==> src/rtl/mips_ctrl_pkg.sv <==
// Shared encodings for the multi-cycle MIPS controller: FSM states, opcode/funct
// values, ALU operation codes and datapath mux selects.
package mips_ctrl_pkg;

  typedef enum logic [3:0] {
    IDLE, FETCH, DECODE, EXEC_R, R_WB, EXEC_I, I_WB,
    MEM_ADDR, MEM_RD, MEM_WB, MEM_WR, BRANCH, JUMP, TRAP
  } state_e;

  localparam logic [5:0] OP_RTYPE = 6'h00;
  localparam logic [5:0] OP_J     = 6'h02;
  localparam logic [5:0] OP_BEQ   = 6'h04;
  localparam logic [5:0] OP_BNE   = 6'h05;
  localparam logic [5:0] OP_ADDI  = 6'h08;
  localparam logic [5:0] OP_ORI   = 6'h0D;
  localparam logic [5:0] OP_LW    = 6'h23;
  localparam logic [5:0] OP_SW    = 6'h2B;

  localparam logic [5:0] FN_ADD  = 6'h20;
  localparam logic [5:0] FN_ADDU = 6'h21;
  localparam logic [5:0] FN_SUB  = 6'h22;
  localparam logic [5:0] FN_AND  = 6'h24;
  localparam logic [5:0] FN_OR   = 6'h25;
  localparam logic [5:0] FN_SLT  = 6'h2A;

  localparam logic [3:0] ALU_AND = 4'b0000;
  localparam logic [3:0] ALU_OR  = 4'b0001;
  localparam logic [3:0] ALU_ADD = 4'b0010;
  localparam logic [3:0] ALU_SUB = 4'b0110;
  localparam logic [3:0] ALU_SLT = 4'b0111;

  localparam logic [1:0] SRCB_REG     = 2'b00;
  localparam logic [1:0] SRCB_FOUR    = 2'b01;
  localparam logic [1:0] SRCB_IMM     = 2'b10;
  localparam logic [1:0] SRCB_IMM_SH2 = 2'b11;

  localparam logic [1:0] PCSRC_ALU    = 2'b00;
  localparam logic [1:0] PCSRC_ALUOUT = 2'b01;
  localparam logic [1:0] PCSRC_JUMP   = 2'b10;

  // States that own the memory bus and are subject to the wait timeout.
  function automatic logic is_mem_state(input state_e s);
    return (s == FETCH) || (s == MEM_RD) || (s == MEM_WR);
  endfunction

endpackage

==> src/rtl/mips_funct_decode.sv <==
// R-type funct field to ALU operation decode; valid=0 flags an unsupported funct.
module mips_funct_decode
  import mips_ctrl_pkg::*;
(
  input  logic [5:0] funct,
  output logic [3:0] alu_op,
  output logic       valid
);

  always_comb begin
    alu_op = ALU_ADD;
    valid  = 1'b1;
    case (funct)
      FN_ADD, FN_ADDU: alu_op = ALU_ADD;
      FN_SUB:          alu_op = ALU_SUB;
      FN_AND:          alu_op = ALU_AND;
      FN_OR:           alu_op = ALU_OR;
      FN_SLT:          alu_op = ALU_SLT;
      default:         valid  = 1'b0;
    endcase
  end

endmodule

==> src/rtl/mips_multicycle_ctrl.sv <==
// Multi-cycle MIPS control FSM: sequences the shared datapath, handshakes with the
// unified memory, counts retired instructions and flags illegal opcodes / bus timeouts.
module mips_multicycle_ctrl
  import mips_ctrl_pkg::*;
#(
  parameter int unsigned TIMEOUT = 16,
  parameter int unsigned CNT_W   = 32
) (
  input  logic             clk,
  input  logic             reset,
  input  logic [5:0]       opcode,
  input  logic [5:0]       funct,
  input  logic             zero,
  input  logic             mem_ready,
  output logic             mem_req,
  output logic             mem_we,
  output logic             iord,
  output logic             ir_write,
  output logic             pc_en,
  output logic [1:0]       pc_source,
  output logic             alu_src_a,
  output logic [1:0]       alu_src_b,
  output logic [3:0]       alu_op,
  output logic             reg_dst,
  output logic             mem_to_reg,
  output logic             reg_write,
  output logic             illegal_instr,
  output logic             bus_error,
  output logic [CNT_W-1:0] retired
);

  localparam int unsigned WAIT_W = (TIMEOUT > 1) ? $clog2(TIMEOUT) : 1;

  state_e            state, state_next;
  logic [WAIT_W-1:0] wait_cnt;
  logic              is_bne, is_ori, is_sw;
  logic              timeout, retire;
  logic [3:0]        r_alu_op;
  logic              r_valid;

  mips_funct_decode u_funct_decode (
    .funct  (funct),
    .alu_op (r_alu_op),
    .valid  (r_valid)
  );

  assign timeout   = is_mem_state(state) && !mem_ready &&
                     (wait_cnt == WAIT_W'(TIMEOUT - 1));
  assign bus_error = timeout;
  assign retire    = (state == R_WB) || (state == I_WB) || (state == MEM_WB) ||
                     (state == BRANCH) || (state == JUMP) ||
                     ((state == MEM_WR) && mem_ready);

  always_ff @(posedge clk or posedge reset) begin
    if (reset) begin
      state    <= IDLE;
      wait_cnt <= '0;
      retired  <= '0;
      is_bne   <= 1'b0;
      is_ori   <= 1'b0;
      is_sw    <= 1'b0;
    end else begin
      state <= state_next;
      // A memory state is only re-entered by staying put, so any exit clears the count.
      if (is_mem_state(state) && !mem_ready && !timeout)
        wait_cnt <= wait_cnt + WAIT_W'(1);
      else
        wait_cnt <= '0;
      if (retire)
        retired <= retired + CNT_W'(1);
      // Opcode is only trusted in DECODE; keep what later states need.
      if (state == DECODE) begin
        is_bne <= (opcode == OP_BNE);
        is_ori <= (opcode == OP_ORI);
        is_sw  <= (opcode == OP_SW);
      end
    end
  end

  always_comb begin
    state_next    = state;
    mem_req       = 1'b0;
    mem_we        = 1'b0;
    iord          = 1'b0;
    ir_write      = 1'b0;
    pc_en         = 1'b0;
    pc_source     = PCSRC_ALU;
    alu_src_a     = 1'b0;
    alu_src_b     = SRCB_REG;
    alu_op        = ALU_ADD;
    reg_dst       = 1'b0;
    mem_to_reg    = 1'b0;
    reg_write     = 1'b0;
    illegal_instr = 1'b0;
    case (state)
      IDLE: state_next = FETCH;
      FETCH: begin
        mem_req   = 1'b1;
        alu_src_b = SRCB_FOUR;
        ir_write  = mem_ready;
        pc_en     = mem_ready;
        if (mem_ready)
          state_next = DECODE;
        else if (timeout)
          state_next = FETCH;
      end
      DECODE: begin
        alu_src_b = SRCB_IMM_SH2;
        case (opcode)
          OP_RTYPE:       state_next = r_valid ? EXEC_R : TRAP;
          OP_ADDI, OP_ORI: state_next = EXEC_I;
          OP_LW, OP_SW:   state_next = MEM_ADDR;
          OP_BEQ, OP_BNE: state_next = BRANCH;
          OP_J:           state_next = JUMP;
          default:        state_next = TRAP;
        endcase
      end
      EXEC_R: begin
        alu_src_a  = 1'b1;
        alu_src_b  = SRCB_REG;
        alu_op     = r_alu_op;
        state_next = R_WB;
      end
      R_WB: begin
        reg_dst    = 1'b1;
        reg_write  = 1'b1;
        state_next = FETCH;
      end
      EXEC_I: begin
        alu_src_a  = 1'b1;
        alu_src_b  = SRCB_IMM;
        alu_op     = is_ori ? ALU_OR : ALU_ADD;
        state_next = I_WB;
      end
      I_WB: begin
        reg_write  = 1'b1;
        state_next = FETCH;
      end
      MEM_ADDR: begin
        alu_src_a  = 1'b1;
        alu_src_b  = SRCB_IMM;
        state_next = is_sw ? MEM_WR : MEM_RD;
      end
      MEM_RD: begin
        mem_req = 1'b1;
        iord    = 1'b1;
        if (mem_ready)
          state_next = MEM_WB;
        else if (timeout)
          state_next = FETCH;
      end
      MEM_WB: begin
        mem_to_reg = 1'b1;
        reg_write  = 1'b1;
        state_next = FETCH;
      end
      MEM_WR: begin
        mem_req = 1'b1;
        mem_we  = 1'b1;
        iord    = 1'b1;
        if (mem_ready || timeout)
          state_next = FETCH;
      end
      BRANCH: begin
        alu_src_a  = 1'b1;
        alu_src_b  = SRCB_REG;
        alu_op     = ALU_SUB;
        pc_source  = PCSRC_ALUOUT;
        pc_en      = is_bne ? !zero : zero;
        state_next = FETCH;
      end
      JUMP: begin
        pc_source  = PCSRC_JUMP;
        pc_en      = 1'b1;
        state_next = FETCH;
      end
      TRAP: begin
        illegal_instr = 1'b1;
        state_next    = FETCH;
      end
      default: state_next = IDLE;
    endcase
  end

endmodule
==> config.mk <==
export PLATFORM = ihp-sg13g2
export DESIGN_NAME = mips_multicycle_ctrl
export DESIGN_NICKNAME = d
export VERILOG_FILES = /design/src/rtl/mips_ctrl_pkg.sv /design/src/rtl/mips_funct_decode.sv /design/src/rtl/mips_multicycle_ctrl.sv
export SDC_FILE = /design/constraint.sdc
export NUM_CORES = 1
export LEC_CHECK = 0
export BUFFER_PORTS_ARGS = -buffer_cell sg13g2_buf_2
export CAP_MARGIN = 20
export CORE_MARGIN = 30
export CORE_UTILIZATION = 26
export DETAILED_ROUTE_END_ITERATION = 8
export GPL_ROUTABILITY_DRIVEN = 0
export GPL_TIMING_DRIVEN = 1
export PLACE_DENSITY = 0.54
export SLEW_MARGIN = 20
export SYNTH_ARGS = -nofsm -noshare
export SYNTH_HDL_FRONTEND = slang
export SYNTH_SLANG_ARGS = --single-unit
export TNS_END_PERCENT = 5
==> constraint.sdc <==
create_clock -name clk -period 1.2 [get_ports clk]
set_input_delay 0.24 -clock clk [delete_from_list [all_inputs] [get_ports clk]]
set_output_delay 0.24 -clock clk [all_outputs]
set_load 0.01 [all_outputs]
Yosys cells after proc, flatten, opt, wreduce, memory -nomap -nowiden:

Index checks and enable logic that the tools add are counted.

* $add $sub $neg: 2
* equality and inequality tests: 28
* muxes and demuxes: 26
* reduce and logical (&&, ||, !) cells: 27

Operator list (number)
* 6-bit equality test (second input constant): 8
* 32-bit by 1-bit adder with 32-bit output (second input constant): 1
* 4-bit one-hot mux with 8 select lines: 1
* 4-bit equality test (second input constant): 7
* 4-bit two-way mux: 6
* 4-bit one-hot mux with 5 select lines: 1
* 4-bit by 3-bit equality test with 1-bit output (second input constant): 4
* 6-bit by 3-bit equality test with 1-bit output (second input constant): 2
* 6-bit by 4-bit equality test with 1-bit output (second input constant): 2
* 3-bit one-hot mux with 4 select lines: 1
* 4-bit one-hot mux with 3 select lines: 1
* 1-bit two-way mux: 11
* 2-bit OR reduction: 5
* 4-bit by 2-bit equality test with 1-bit output (second input constant): 2
* 1-bit logical OR: 8
* 7-bit OR reduction: 1
* 6-bit by 2-bit equality test with 1-bit output (second input constant): 1
* 6-bit zero test: 1
* 2-bit one-hot mux with 3 select lines: 1
* 3-bit OR reduction: 2
* 6-bit OR reduction: 1
* 4-bit by 1-bit adder with 4-bit output (second input constant): 1
* 4-bit by 1-bit equality test with 1-bit output (second input constant): 1
* 1-bit logical AND: 4
* other kinds (7): 10

* register bits after elaboration: 43
* input port bits: 16
* output and inout bits: 51
* logic and storage cells: 89

Depth between registers and ports, before layout:

Gate-level depths: netlist of the first run.

* depth after elaboration: 8
* gate-level depth with buffers: 7
* gate-level depth less buffers: 5

Hierarchy:

Synthesis of the first run repeated with hierarchy kept, for this count alone.

* cell total of the unflattened synthesis: 259
* area, all modules: 4329.0 um^2

Modules (own cells, without submodules)
* mips_multicycle_ctrl: times used 1, cells an instance 246, area an instance 4202.0 um^2, sequential area each 2106.5 um^2
* mips_funct_decode: times used 1, cells an instance 13, area an instance 127.0 um^2, sequential area each 0.0 um^2

Least setup slack after synthesis of the first run:

No wires, ideal clock.

* kind: flip-flop to flip-flop
* start point: reg retired[1]
* end point: reg retired[28]
* library setup time: 124 ps
* arrival: 1072 ps
* required time: 1076 ps
* slack: 4 ps
* cell stages (with the launch flop): 6
* path buffers: 1
* period minus slack after synthesis: 1196 ps
* path through: dfrbpq_1 -> nand4_1 -> nor2_1 -> buf_1 -> nand4_1 -> xnor2_1

* longest elaborated chain between the ends: 1

RTL lines
* start, declared: RTL line mips_multicycle_ctrl.sv:29 `output logic [CNT_W-1:0] retired`
* start signal, assigned: RTL line mips_multicycle_ctrl.sv:70 `retired <= retired + CNT_W'(1);`
* 32-bit by 1-bit adder with 32-bit output: RTL line mips_multicycle_ctrl.sv:70

Every way passes these cells.
A chain may end at the register's enable or synchronous reset.

Worst setup path in the final report of the first run:

* start point: reg state[1]
* end point: out bus_error

* longest elaborated chain between the ends: 5
* elaborated cells on any way between the ends: 7
* those cells by class: eq/ne: 3; reduce/logical: 4

RTL lines
* start, declared: RTL line mips_multicycle_ctrl.sv:34 `state_e state, state_next;`
* start signal, assigned: RTL line mips_multicycle_ctrl.sv:63 `state <= state_next;`
* 4-bit by 1-bit equality test with 1-bit output / 4-bit equality test (equally long branches): RTL line mips_ctrl_pkg.sv:43 `return (s == FETCH) || (s == MEM_RD) || (s == MEM_WR);`
* 1-bit logical OR: RTL line mips_ctrl_pkg.sv:43
* 1-bit logical OR (*): RTL line mips_ctrl_pkg.sv:43
* 1-bit logical AND (*) (2 in a row): RTL line mips_multicycle_ctrl.sv:47 `assign timeout = is_mem_state(state) && !mem_ready &&`
* end, declared: RTL line mips_multicycle_ctrl.sv:28 `output logic bus_error,`

Mark *: on every way between the ends. The rest lies on a longest branch, timed or not.

==> summary.txt, run 1 <==
Run status
  • Result of the run: finished, violations left
  • Violations in the final reports: negative setup slack

Power and ir drop
  • Combinational cell fraction of total power: 34.5%
  • Leakage power total: 666 nW
  • Net switching power: 0.00120 W
  • Ratio of total power to cell area: between 700 and 800 mW/mm2
  • Clock network power share: 13.5%
  • Part of the total power dissipated in sequential elements: about 52%
  • Cell internal power dissipation: 0.00326 W
  • Max VDD drop: 5180 uV
  • Switching share of total power: 26.9%
  • Pwr Total: roughly 0.0045 W

Finish
  • Number of fill cells in the layout: 1066
  • Post-synthesis to final-layout area growth: 32.2%
  • Register Area: 0.00211 mm2
  • Utilization after layout: between 30 and 40%
  • Multi-input gate area: around 0.0021 mm2
  • Layout cell share with drive strength beyond 1: 30.3%
  • Number of cells in the finished layout apart from fillers: ~400
  • Number of inserted diodes: 0
  • Net count of the finished layout: 412

Critical path
  • Kind of launch point of the worst setup path: register
  • CP max stage cell: sg13g2_dfrbpq_2
  • Ordered list of cells on the worst path: nand2b_2 > nor2_2 > a21oi_2 > nor3_2 > and4_1 > buf_2
  • Arrival time at the worst endpoint: 1.00 ns
  • Worst Setup Path Type: register to primary output
  • Stage delay of the slowest cell on the critical path: 0.20 ns
  • Largest fanout of any net on the critical path: 5
  • Kind of end point of the critical path: primary output
  • Req. time, crit path: 0.96 ns

Logic synthesis
  • Largest cells by area after synthesis: sg13g2_dfrbpq_1, sg13g2_xnor2_1, sg13g2_nor2_1, sg13g2_nand4_1, sg13g2_nand2_1
  • Synthesis Warnings: 1
  • Post-Syn Nets: 277
  • Combinational family with the most area after synthesis: simple AND/OR/NAND/NOR gates
  • Cell accounting for the most synthesized area: sg13g2_dfrbpq_1
  • Most used standard cell by instance count after synthesis: sg13g2_dfrbpq_1
  • Syn_area_per_cell: 16.5 um2
  • Mux share of post-synthesis cell area: 0%
  • Area fraction in compound gates after synthesis: 6.02%
  • Area share of xor/xnor cells in the synthesized design: 12.8%
  • Seq cells post-synth: 43
  • Sequential fraction of the synthesis area: 48.9%
  • Area of the mapped netlist: 0.00431 mm2
  • Yosys cell types: 29
  • Leading cell types by count after synthesis: sg13g2_dfrbpq_1, sg13g2_xnor2_1, sg13g2_nor2_1
  • Basic-gate share of the synthesized area counting and, or, nand and nor cells: between 20% and 30%
  • Cell count after synthesis: ~260
  • Share of the synthesized area in the top cell type: between 40% and 50%
  • Commonest register cell after synthesis: sg13g2_dfrbpq_1

Placed design
  • Count of placed standard cells including taps: 383
  • DP Wirelength: 8140 um
  • Number of buffers added on ports: 65

Floorplan
  • Initial Util: 27.0%
  • Die area: 0.0356 mm2
  • Die X-Extent: 189 um
  • Tapcell count: 0
  • Core area: 0.0160 mm2
  • Die Span Y: 189 um
  • Number of top-level design ports: 67
  • Row cnt: 33

STA
  • Final cycle utilization of the critical path: 104%
  • Final count of negative-setup-slack endpoints: 6
  • Max Slew Vio Count: 0
  • Peak clock frequency supported by timing: approximately 800 MHz
  • Actual transition at the worst max-transition pin: 0.283 ns
  • Minimum clock period after layout: between 1 and 1.5 ns
  • Worst hold slack: between 0.2 and 0.25 ns
  • Post-layout worst setup margin: -0.0434 ns
  • RSZ-0062 raised after global routing: yes
  • Slew headroom: 88.7%
  • Max-fanout violation count: 0
  • Clock skew after layout: 0.00303 ns
  • Final Hold Violating Endpoints: 0

Global route
  • Via count of the first global-routing pass: 2307
  • All-Layer GR Usage: around 3.8%
  • Wire length of the first global-routing pass: 15300 um
  • Maximum number of pins on one net before global-route repair: 9
  • Global-route congestion overflow total: 0
  • Antenna violations before repair: 0

Drt
  • Detail Route Antenna Nets: 0
  • DRC Markers: 0
  • Metal4 wirelength from detailed routing: roughly 47 um
  • Starting DRC count in detailed routing: 76
  • Iteration count of the initial detailed-routing pass: 4
  • Routed vias: 2140
  • Routed WL per cell: 24.6 um
  • Post-detailed-route via-to-cell ratio: between 5 and 6
  • Metal2 WL: ~6000 um
  • Sum of Metal3 wire segment lengths after detailed routing: 3880 um
  • Total wirelength of the detailed-routed design: 9820 um

CTS
  • Clock tree root buffer cell: sg13g2_buf_4
  • TritonCTS clock tree: built
  • Maximum buffer depth of the clock tree: 2
  • TritonCTS Sinks: 43
  • Clock-pin slew of the registers on the worst-case setup and hold paths: 0.04 ns
  • Deepest level of the CTS H-tree: 3
  • Count of hold-fix buffers inserted at cts: 0
  • Number of clock buffers inserted by TritonCTS: 9
  • Clock network latency to the later pin of the worst-skew pair: 0.23 ns

Flow run
  • Number of max-cap violations: 0

Min path
  • Hold WC Path Type: primary input to register
## cell type report
cell class,instances,share of cell area (%)
clock buffers,9,2.29
clock inverters,5,0.478
inverters,14,1.34
multi-input cells,194,37.0
flip-flops and latches,43,37.1
tie cells,1,0.127
repair buffers,133,21.7
## timing repair
item | CTS | global route
setup endpoints to repair | 16 | 41
resized for setup | 28 | 14
setup buffers | 2 | 1
pin swaps | 6 | 9
## layer usage
layer   part of all wire [%]  global-route usage [%]
Metal2                    60                    10.1
Metal3                    40                    5.44
Metal4                  0.48                       0
Metal5                     0                       0
## flip-flops by register name, indices dropped and copies added, names as in the netlist
register  flops
is_bne        1
is_ori        1
is_sw         1
retired      32
state         4
wait_cnt      4
## worst max-delay path: cells and delay by family (launching register included)
kind	cells	cell delay (ns)
simple gates	4	0.44
buf+inv	1	0.09
compound gates	1	0.04
flops	1	0.20
## cell usage in the layout, fill, tap and decap left out
cell,netlist,final
sg13g2_a21oi_2,0,1
sg13g2_dfrbpq_2,0,4
sg13g2_a21oi_1,6,5
sg13g2_nand2_2,0,3
sg13g2_nor2_1,25,19
sg13g2_buf_1,6,47
sg13g2_nand3_1,16,16
sg13g2_nor3_2,0,4
sg13g2_tielo,1,1
sg13g2_and3_1,4,4
sg13g2_nor2b_1,6,5
sg13g2_nor2b_2,1,2
sg13g2_buf_4,1,11
sg13g2_and4_1,3,3
sg13g2_buf_8,2,7
sg13g2_xor2_1,10,10
sg13g2_a22oi_1,4,4
sg13g2_and2_1,9,9
sg13g2_a21o_1,3,3
sg13g2_or2_1,3,3
sg13g2_nor4_1,5,4
sg13g2_nor3_1,13,9
sg13g2_dfrbpq_1,43,39
sg13g2_nand4_1,15,15
sg13g2_nor4_2,2,3
sg13g2_nand2b_2,0,2
sg13g2_o21ai_1,12,12
sg13g2_buf_2,0,77
sg13g2_nand3b_1,2,2
sg13g2_a221oi_1,1,1
sg13g2_nand2b_1,5,3
sg13g2_nand2_1,20,17
sg13g2_nor2_2,1,7
sg13g2_xnor2_1,28,28
sg13g2_inv_1,14,19
## stage by stage
step                setup slack, ns  TNS [ns]  cell area (um2)
floorplan                   0.00223         0             4310
global placement            -0.0552    -0.208             5330
detailed placement          -0.0521    -0.361             5330
CTS                         -0.0667    -0.355             5620
global route                 -0.135     -2.47             5700
finish                      -0.0434    -0.146             5700
## kinds of logic after synthesis
group	Yosys count
compound gates	26
xor+xnor	38
buf+inv	23
flops	43
other cells	1
simple gates	130
## power by group through the flow
stage	Combinational, W	Clock (W)	Sequential (W)
3_5_place_dp	0.00129	0	0.00232
5_1_grt	0.00170	0.000684	0.00233
4_1_cts	0.00147	0.000633	0.00232
3_3_place_gp	0.00128	0	0.00232
2_1_floorplan	0.000730	0	0.00236
6_report	0.00154	0.000604	0.00231
## final timing paths
check | startpoint | endpoint | slack (ns) | cells past startpoint
hold / removal | opcode[3] | is_sw | 0.23 | 3
min in group asynchronous | reset | wait_cnt[2] | 0.36 | 2
setup reg to reg | retired[2] | retired[14] | 0.01 | 5
hold reg to reg | retired[31] | retired[31] | 0.28 | 1
max in group asynchronous | reset | retired[12] | 0.56 | 4
setup / recovery | state[1] | bus_error | -0.04 | 6
No activity file was read; power rests on OpenSTA's default activity.
==> run 2, diff against run 1 <==
--- a/config.mk
+++ b/config.mk
@@ -5,6 +5,7 @@
 export SDC_FILE = /design/constraint.sdc
 export NUM_CORES = 1
 export LEC_CHECK = 0
+export ABC_AREA = 1
 export BUFFER_PORTS_ARGS = -buffer_cell sg13g2_buf_2
 export CAP_MARGIN = 20
 export CORE_MARGIN = 30
==> run 2 against run 1 <==
  * Largest power group unchanged
  * Final cell count rose by 6.3%
  * Via count barely moved
  * Combinational power fell by 30%
  * Sequential share of layout area rose by 0.83 points
  * Critical path type unchanged
  * Die area fell by 2.2%
  * The run still ends with negative setup slack unresolved
  * Core utilization fell by 0.25 points
  * Largest cell class unchanged
  * Register-to-register slack got worse by 0.05 ns
==> summary.txt, run 2 <==
Floorplan
  • Core area: between 0.015 and 0.02 mm2
  • Tapcell count: 0
  • Die X-Extent: 187 um
  • Number of top-level design ports: 67
  • Initial Util: 26.5%
  • Row cnt: 33
  • Die Span Y: ~190 um
  • Die area: roughly 0.035 mm2

Global route
  • Maximum number of pins on one net before global-route repair: 9
  • Wire length of the first global-routing pass: between 10000 and 15000 um
  • Fraction of Metal2 tracks used by global routing: 10.1%
  • Global-route congestion overflow total: 0
  • Metal4 Track Usage GR: 0%
  • All-Layer GR Usage: a little under 4%
  • Most Used Layer, Global Route: Metal2
  • GR Util Metal3: 6.03%
  • Antenna violations before repair: 0
  • Via count of the first global-routing pass: roughly 2300

Finish
  • Top register by number of flip-flops: retired
  • Utilization after layout: 35.4%
  • Net count of the finished layout: 437
  • Registers with the most flip-flops: retired x32, state x4, wait_cnt x4
  • Post-synthesis to final-layout area growth: 33.5%
  • Number of inserted diodes: 0
  • Commonest non-fill, non-tap cells in the layout: sg13g2_buf_2, sg13g2_buf_1, sg13g2_inv_1
  • Most common library cell in the layout ignoring fill and taps: sg13g2_buf_2
  • Max FFs per register: 32
  • Layout cell share with drive strength beyond 1: 34.7%

STA
  • Max-fanout violation count: 0
  • Worst hold slack: approximately 0.27 ns
  • Final Hold Violating Endpoints: 0
  • Final count of negative-setup-slack endpoints: 14
  • Actual transition at the worst max-transition pin: 0.268 ns
  • Final cycle utilization of the critical path: 106%
  • Slew headroom: 89.3%
  • Post-layout worst setup margin: -0.0759 ns
  • Clock skew after layout: 0.00583 ns
  • Minimum clock period after layout: 1.28 ns
  • Max Slew Vio Count: 0
  • Peak clock frequency supported by timing: 784 MHz
  • Post-Route Setup TNS: -0.424 ns
  • RSZ-0062 raised after global routing: yes

Placed design
  • DP Wirelength: about 8300 um
  • Number of buffers added on ports: 65
  • Worst slack after detailed placement: -0.0477 ns

Critical path
  • Stage delay of the slowest cell on the critical path: 0.21 ns
  • Ordered list of cells on the worst path: inv_2 > nand2_2 > inv_1 > nand2_1 > buf_1 > nor2_2 > buf_2
  • Kind of end point of the critical path: primary output
  • CP max stage cell: sg13g2_dfrbpq_2
  • Kind of launch point of the worst setup path: register
  • Largest fanout of any net on the critical path: 4
  • Number of cell instances on the worst register-to-register path: 10
  • Arrival time at the worst endpoint: 1.04 ns
  • Reg-to-Reg Start: state[0]
  • Worst reg2reg setup slack: -0.04 ns
  • Endpoint of the lowest-slack register-to-register path: retired[22]
  • Worst Setup Path Type: register to primary output
  • Req. time, crit path: around 0.96 ns

Min path
  • Hold WC Path Type: register to register
  • Source of the worst hold timing path: wait_cnt[0]
  • Worst hold endpoint: wait_cnt[0]
  • Number of cells on the worst hold path: 1

CTS
  • Clock-pin slew of the registers on the worst-case setup and hold paths: 0.05 ns
  • TritonCTS Sinks: 43
  • Count of hold-fix buffers inserted at cts: 0
  • Number of clock buffers inserted by TritonCTS: 9
  • TritonCTS clock tree: built
  • Clock network latency to the later pin of the worst-skew pair: 0.23 ns
  • Maximum buffer depth of the clock tree: 2
  • Deepest level of the CTS H-tree: 3
  • Clock tree root buffer cell: sg13g2_buf_4

Logic synthesis
  • Yosys cell types: 27
  • Cell count after synthesis: 283
  • Seq cells post-synth: 43
  • Post-Syn Nets: 299
  • Synthesis Warnings: 1
  • Area of the mapped netlist: between 0.004 and 0.005 mm2
  • Share of the synthesized area in the top cell type: 50.5%
  • Commonest register cell after synthesis: sg13g2_dfrbpq_1
  • Sequential fraction of the synthesis area: 50.5%
  • Leading cell types by count after synthesis: sg13g2_dfrbpq_1, sg13g2_inv_1, sg13g2_nand2_1
  • Cell accounting for the most synthesized area: sg13g2_dfrbpq_1
  • Syn_area_per_cell: ~15 um2
  • Largest cells by area after synthesis: sg13g2_dfrbpq_1, sg13g2_nand2_1, sg13g2_nor2_1, sg13g2_inv_1, sg13g2_a21oi_1

Drt
  • Detail Route Antenna Nets: 0
  • Starting DRC count in detailed routing: 70
  • DRC Markers: 0
  • Iteration count of the initial detailed-routing pass: 4
  • Post-detailed-route via-to-cell ratio: just over 5
  • Routed WL per cell: 23.3 um
  • Total wirelength of the detailed-routed design: ~9900 um
  • Routed vias: 2138

Power and ir drop
  • Part of the total power dissipated in sequential elements: 56.9%
  • Switching share of total power: 25.5%
  • Clock network power share: 15.5%
  • Combinational cell fraction of total power: between 20 and 30%
  • Pwr Total: roughly 0.0039 W
  • Max VDD drop: 7070 uV
  • Ratio of total power to cell area: 706 mW/mm2
  • Cell internal power dissipation: 0.00293 W
  • Leakage power total: between 600 and 700 nW
  • Net switching power: 0.00100 W

Run status
  • Violations in the final reports: negative setup slack
  • Result of the run: finished, violations left

Flow run
  • Number of max-cap violations: 0
[run 2: cell types whose count changed in the layout (fill, tap and decap cells not counted), sizes merged, moves of 5 or more]
cell / previous run / this run
inv: 19 / 51
nand2: 20 / 44
xnor2: 28 / 11
nor2: 26 / 39
a21oi: 6 / 18
nand4: 15 / 3
nor2b: 7 / 15
and2: 9 / 2
nand2b: 5 / 0
[run 2: layer usage]
metal	wire length [um]	part of all wire, %	up-vias
Metal1	-	-	1210
Metal2	5860	59	911
Metal3	3940	40	17
Metal4	61	0.62	0
Metal5	0	0	-
[run 2: final cells by class]
class | count | area [um2]
Fill cell | 1051 | 10200
Sequential cell | 43 | 2110
Multi-Input combinational cell | 191 | 1890
Timing Repair Buffer | 129 | 1120
Inverter | 46 | 281
Clock buffer | 9 | 131
Clock inverter | 5 | 27.2
Tie cell | 1 | 7.26
[run 2: worst max path at each step]
stage	from	to	slack, ns	cells after the start
finish	state[2]	mem_we	-0.08	7
global route	state[2]	bus_error	-0.18	7
CTS	state[3]	alu_op[0]	-0.06	7
detailed placement	state[2]	retired[22]	-0.05	10
global placement	retired[1]	retired[27]	-0.007	8
floorplan	state[0]	retired[28]	-0.04	10
[run 2: timing repair]
action / 4_1_cts / 5_1_grt
pin swaps: 6 / 8
resized for setup: 27 / 19
setup buffers: 9 / 3
endpoints found under the setup margin: 19 / 44
[run 2: metrics by stage]
step,area [um2],std cells
floorplan,4190,283
global placement,5170,399
detailed placement,5170,399
CTS,5480,421
global route,5570,424
finish,5570,424
[run 2: critical path, delay by kind of cell (launching register included)]
| kind | cells | cell delay (ns) |
|---|---|---|
| buffers and inverters | 4 | 0.34 |
| flip-flops | 1 | 0.21 |
| AND/OR/NAND/NOR | 3 | 0.27 |
[run 2: cells by family after synthesis]
kind of cell	after synthesis	synth area share (%)
compound gates	31	7.00
xor+xnor	18	6.26
buf+inv	48	7.00
flops	43	50.5
other cells	1	0.174
simple gates	142	29.1
[run 2: power groups by stage]
stage | sequential, W | combinational [W] | clock, W
5_1_grt | 0.00225 | 0.00120 | 0.000697
3_5_place_dp | 0.00227 | 0.000923 | 0
2_1_floorplan | 0.00230 | 0.000476 | 0
6_report | 0.00224 | 0.00108 | 0.000611
4_1_cts | 0.00224 | 0.00104 | 0.000634
3_3_place_gp | 0.00227 | 0.000913 | 0
==> run 3, diff against run 2 <==
--- a/config.mk
+++ b/config.mk
@@ -13,6 +13,7 @@
 export DETAILED_ROUTE_END_ITERATION = 8
 export GPL_ROUTABILITY_DRIVEN = 0
 export GPL_TIMING_DRIVEN = 1
+export MAX_ROUTING_LAYER = Metal4
 export PLACE_DENSITY = 0.54
 export SLEW_MARGIN = 20
 export SYNTH_ARGS = -nofsm -noshare
==> run 3 against run 2 <==
  * The flow still finishes with violations (negative setup slack)
  * Routed wire length unchanged
  * Final cell count unchanged
  * Clock skew shrank 0.00094 ns
  * Count of clock-buffer cells in the layout is the same
  * Via count down 0.23%
  * Combinational power is essentially flat
  * Critical endpoint unchanged
  * Fmax decreased by 0.47%
  * Core utilization stayed put
  * Clock power barely moved
==> summary.txt, run 3 (same netlist as run 2, synthesis figures left out) <==
Global route
  • Global-route congestion overflow total: 0
  • Antenna violations before repair: 0
  • All-Layer GR Usage: 5.43%
  • Via count of the first global-routing pass: between 2000 and 2500
  • Wire length of the first global-routing pass: 15000 um
  • Maximum number of pins on one net before global-route repair: 9

Finish
  • Number of fill cells in the layout: approximately 1100
  • Post-synthesis to final-layout area growth: 33.5%
  • Most common library cell in the layout ignoring fill and taps: sg13g2_buf_2
  • Number of inserted diodes: 0
  • Multi-input gate area: 0.00189 mm2
  • Registers with the most flip-flops: retired x32, state x4, wait_cnt x4
  • Net count of the finished layout: 437
  • Max FFs per register: 32
  • Layout cell share with drive strength beyond 1: between 30% and 40%
  • Commonest non-fill, non-tap cells in the layout: sg13g2_buf_2, sg13g2_buf_1, sg13g2_inv_1
  • Top register by number of flip-flops: retired
  • Register Area: 0.00211 mm2

Min path
  • Hold WC Path Type: register to register

Critical path
  • Largest fanout of any net on the critical path: 4
  • Req. time, crit path: 0.96 ns
  • Kind of end point of the critical path: primary output
  • Ordered list of cells on the worst path: inv_2 > nand2_2 > inv_1 > nand2_1 > buf_1 > nor2_2 > buf_2
  • Buffers and inverters on the worst path: 4
  • Kind of launch point of the worst setup path: register
  • Arrival time at the worst endpoint: 1.04 ns
  • Worst Setup Path Type: register to primary output
  • Critical path's top delay family: buffers and inverters
  • CP max stage cell: sg13g2_dfrbpq_2
  • Stage delay of the slowest cell on the critical path: ~0.21 ns

Drt
  • Routed vias: 2133
  • Metal4 wirelength from detailed routing: ~90 um
  • Total wirelength of the detailed-routed design: between 9000 and 10000 um
  • Routed WL per cell: 23.3 um
  • Detail Route Antenna Nets: 0
  • Iteration count of the initial detailed-routing pass: 4
  • Highest signal layer in the routed design: Metal4
  • Starting DRC count in detailed routing: 80
  • Post-detailed-route via-to-cell ratio: 5.03
  • DRC Markers: 0
  • Sum of Metal3 wire segment lengths after detailed routing: 3940 um
  • Metal2 WL: 5830 um

STA
  • Max Slew Vio Count: 0
  • Max-fanout violation count: 0
  • Slew headroom: between 80% and 90%
  • Post-layout worst setup margin: -0.0819 ns
  • Final Hold Violating Endpoints: 0
  • Actual transition at the worst max-transition pin: about 0.27 ns
  • Final cycle utilization of the critical path: 107%
  • Minimum clock period after layout: 1.28 ns
  • Clock skew after layout: 0.00489 ns
  • Peak clock frequency supported by timing: 780 MHz
  • RSZ-0062 raised after global routing: yes
  • Final count of negative-setup-slack endpoints: 13

Floorplan
  • Row cnt: 33
  • Die area: 0.0349 mm2
  • Number of top-level design ports: 67
  • Die X-Extent: between 150 and 200 um
  • Core area: approximately 0.016 mm2
  • Die Span Y: 187 um
  • Tapcell count: 0
  • Initial Util: a little over a quarter

Run status
  • Result of the run: finished, violations left
  • Violations in the final reports: negative setup slack

CTS
  • Deepest level of the CTS H-tree: 3
  • TritonCTS Sinks: 43
  • Maximum buffer depth of the clock tree: 2
  • Clock network latency to the later pin of the worst-skew pair: around 0.23 ns
  • Clock-pin slew of the registers on the worst-case setup and hold paths: 0.05 ns
  • Clock tree root buffer cell: sg13g2_buf_4
  • TritonCTS clock tree: built
  • Number of clock buffers inserted by TritonCTS: 9

Flow run
  • Number of max-cap violations: 0

Power and ir drop
  • Leakage power total: 659 nW
  • Pwr Total: between 0.003 and 0.004 W
  • Max VDD drop: 7060 uV
  • Ratio of total power to cell area: 706 mW/mm2

Placed design
  • Number of buffers added on ports: 65
  • Worst slack after detailed placement: -0.0477 ns
  • DP Wirelength: 8290 um
-- run 3: cell counts in the layout (fill, tap and decap cells not counted) --
No cell type changed its count.
-- run 3: metal layers --
| metal | vias up | global-route usage (%) |
|---|---|---|
| Metal3 | 20 | 6.03 |
| Metal4 | 0 | 0 |
| Metal5 | - | - |
| Metal1 | 1213 | - |
| Metal2 | 900 | 10.1 |
-- run 3: layout make-up --
cell class                 count  share of cell area (%)
clock buffer                   9                    2.35
clock inverter                 5                   0.489
timing repair buffer         129                    20.1
multi-input combinational    191                    33.9
tie                            1                   0.130
sequential                    43                    37.9
inverter                      46                    5.05
-- run 3: what timing repair did --
action / in CTS / in global routing
setup buffers: 9 / 3
hold buffers: 0 / 0
resized for setup: 27 / 19
endpoints found under the setup margin: 19 / 45
gates cloned: 0 / 0
hold endpoints to repair: 0 / 0
pin swaps: 6 / 9
-- run 3: power by group --
part           internal [W]  total (W)  switching, W
combinational      0.000484    0.00108      0.000600
sequential          0.00216    0.00224     0.0000827
clock              0.000288   0.000608      0.000320
total               0.00293    0.00393       0.00100
-- run 3: path summary, 6_finish.rpt --
path / depth (start not counted) / slack [ns] / to / start
worst min register to register: 1 / 0.27 / wait_cnt[0] / wait_cnt[0]
worst max register to register: 10 / -0.03 / retired[22] / state[0]
min in group asynchronous: 2 / 0.36 / retired[3] / reset
worst max-delay path: 7 / -0.08 / mem_we / state[2]
max in group asynchronous: 4 / 0.54 / retired[16] / reset
worst min-delay path: 1 / 0.27 / wait_cnt[0] / wait_cnt[0]
-- run 3: through the flow --
step / cells / setup TNS, ns / util (%) / hold slack [ns] / cell area [um2]
finish: 424 / -0.378 / 35.4 / 0.268 / 5570
floorplan: 283 / -0.0882 / - / 0.246 / 4190
CTS: 421 / -0.446 / 34.8 / 0.262 / 5480
global placement: 399 / -0.00751 / 32.8 / 0.257 / 5170
detailed placement: 399 / -0.131 / 32.8 / 0.259 / 5170
global route: 424 / -3.58 / 35.4 / 0.260 / 5570
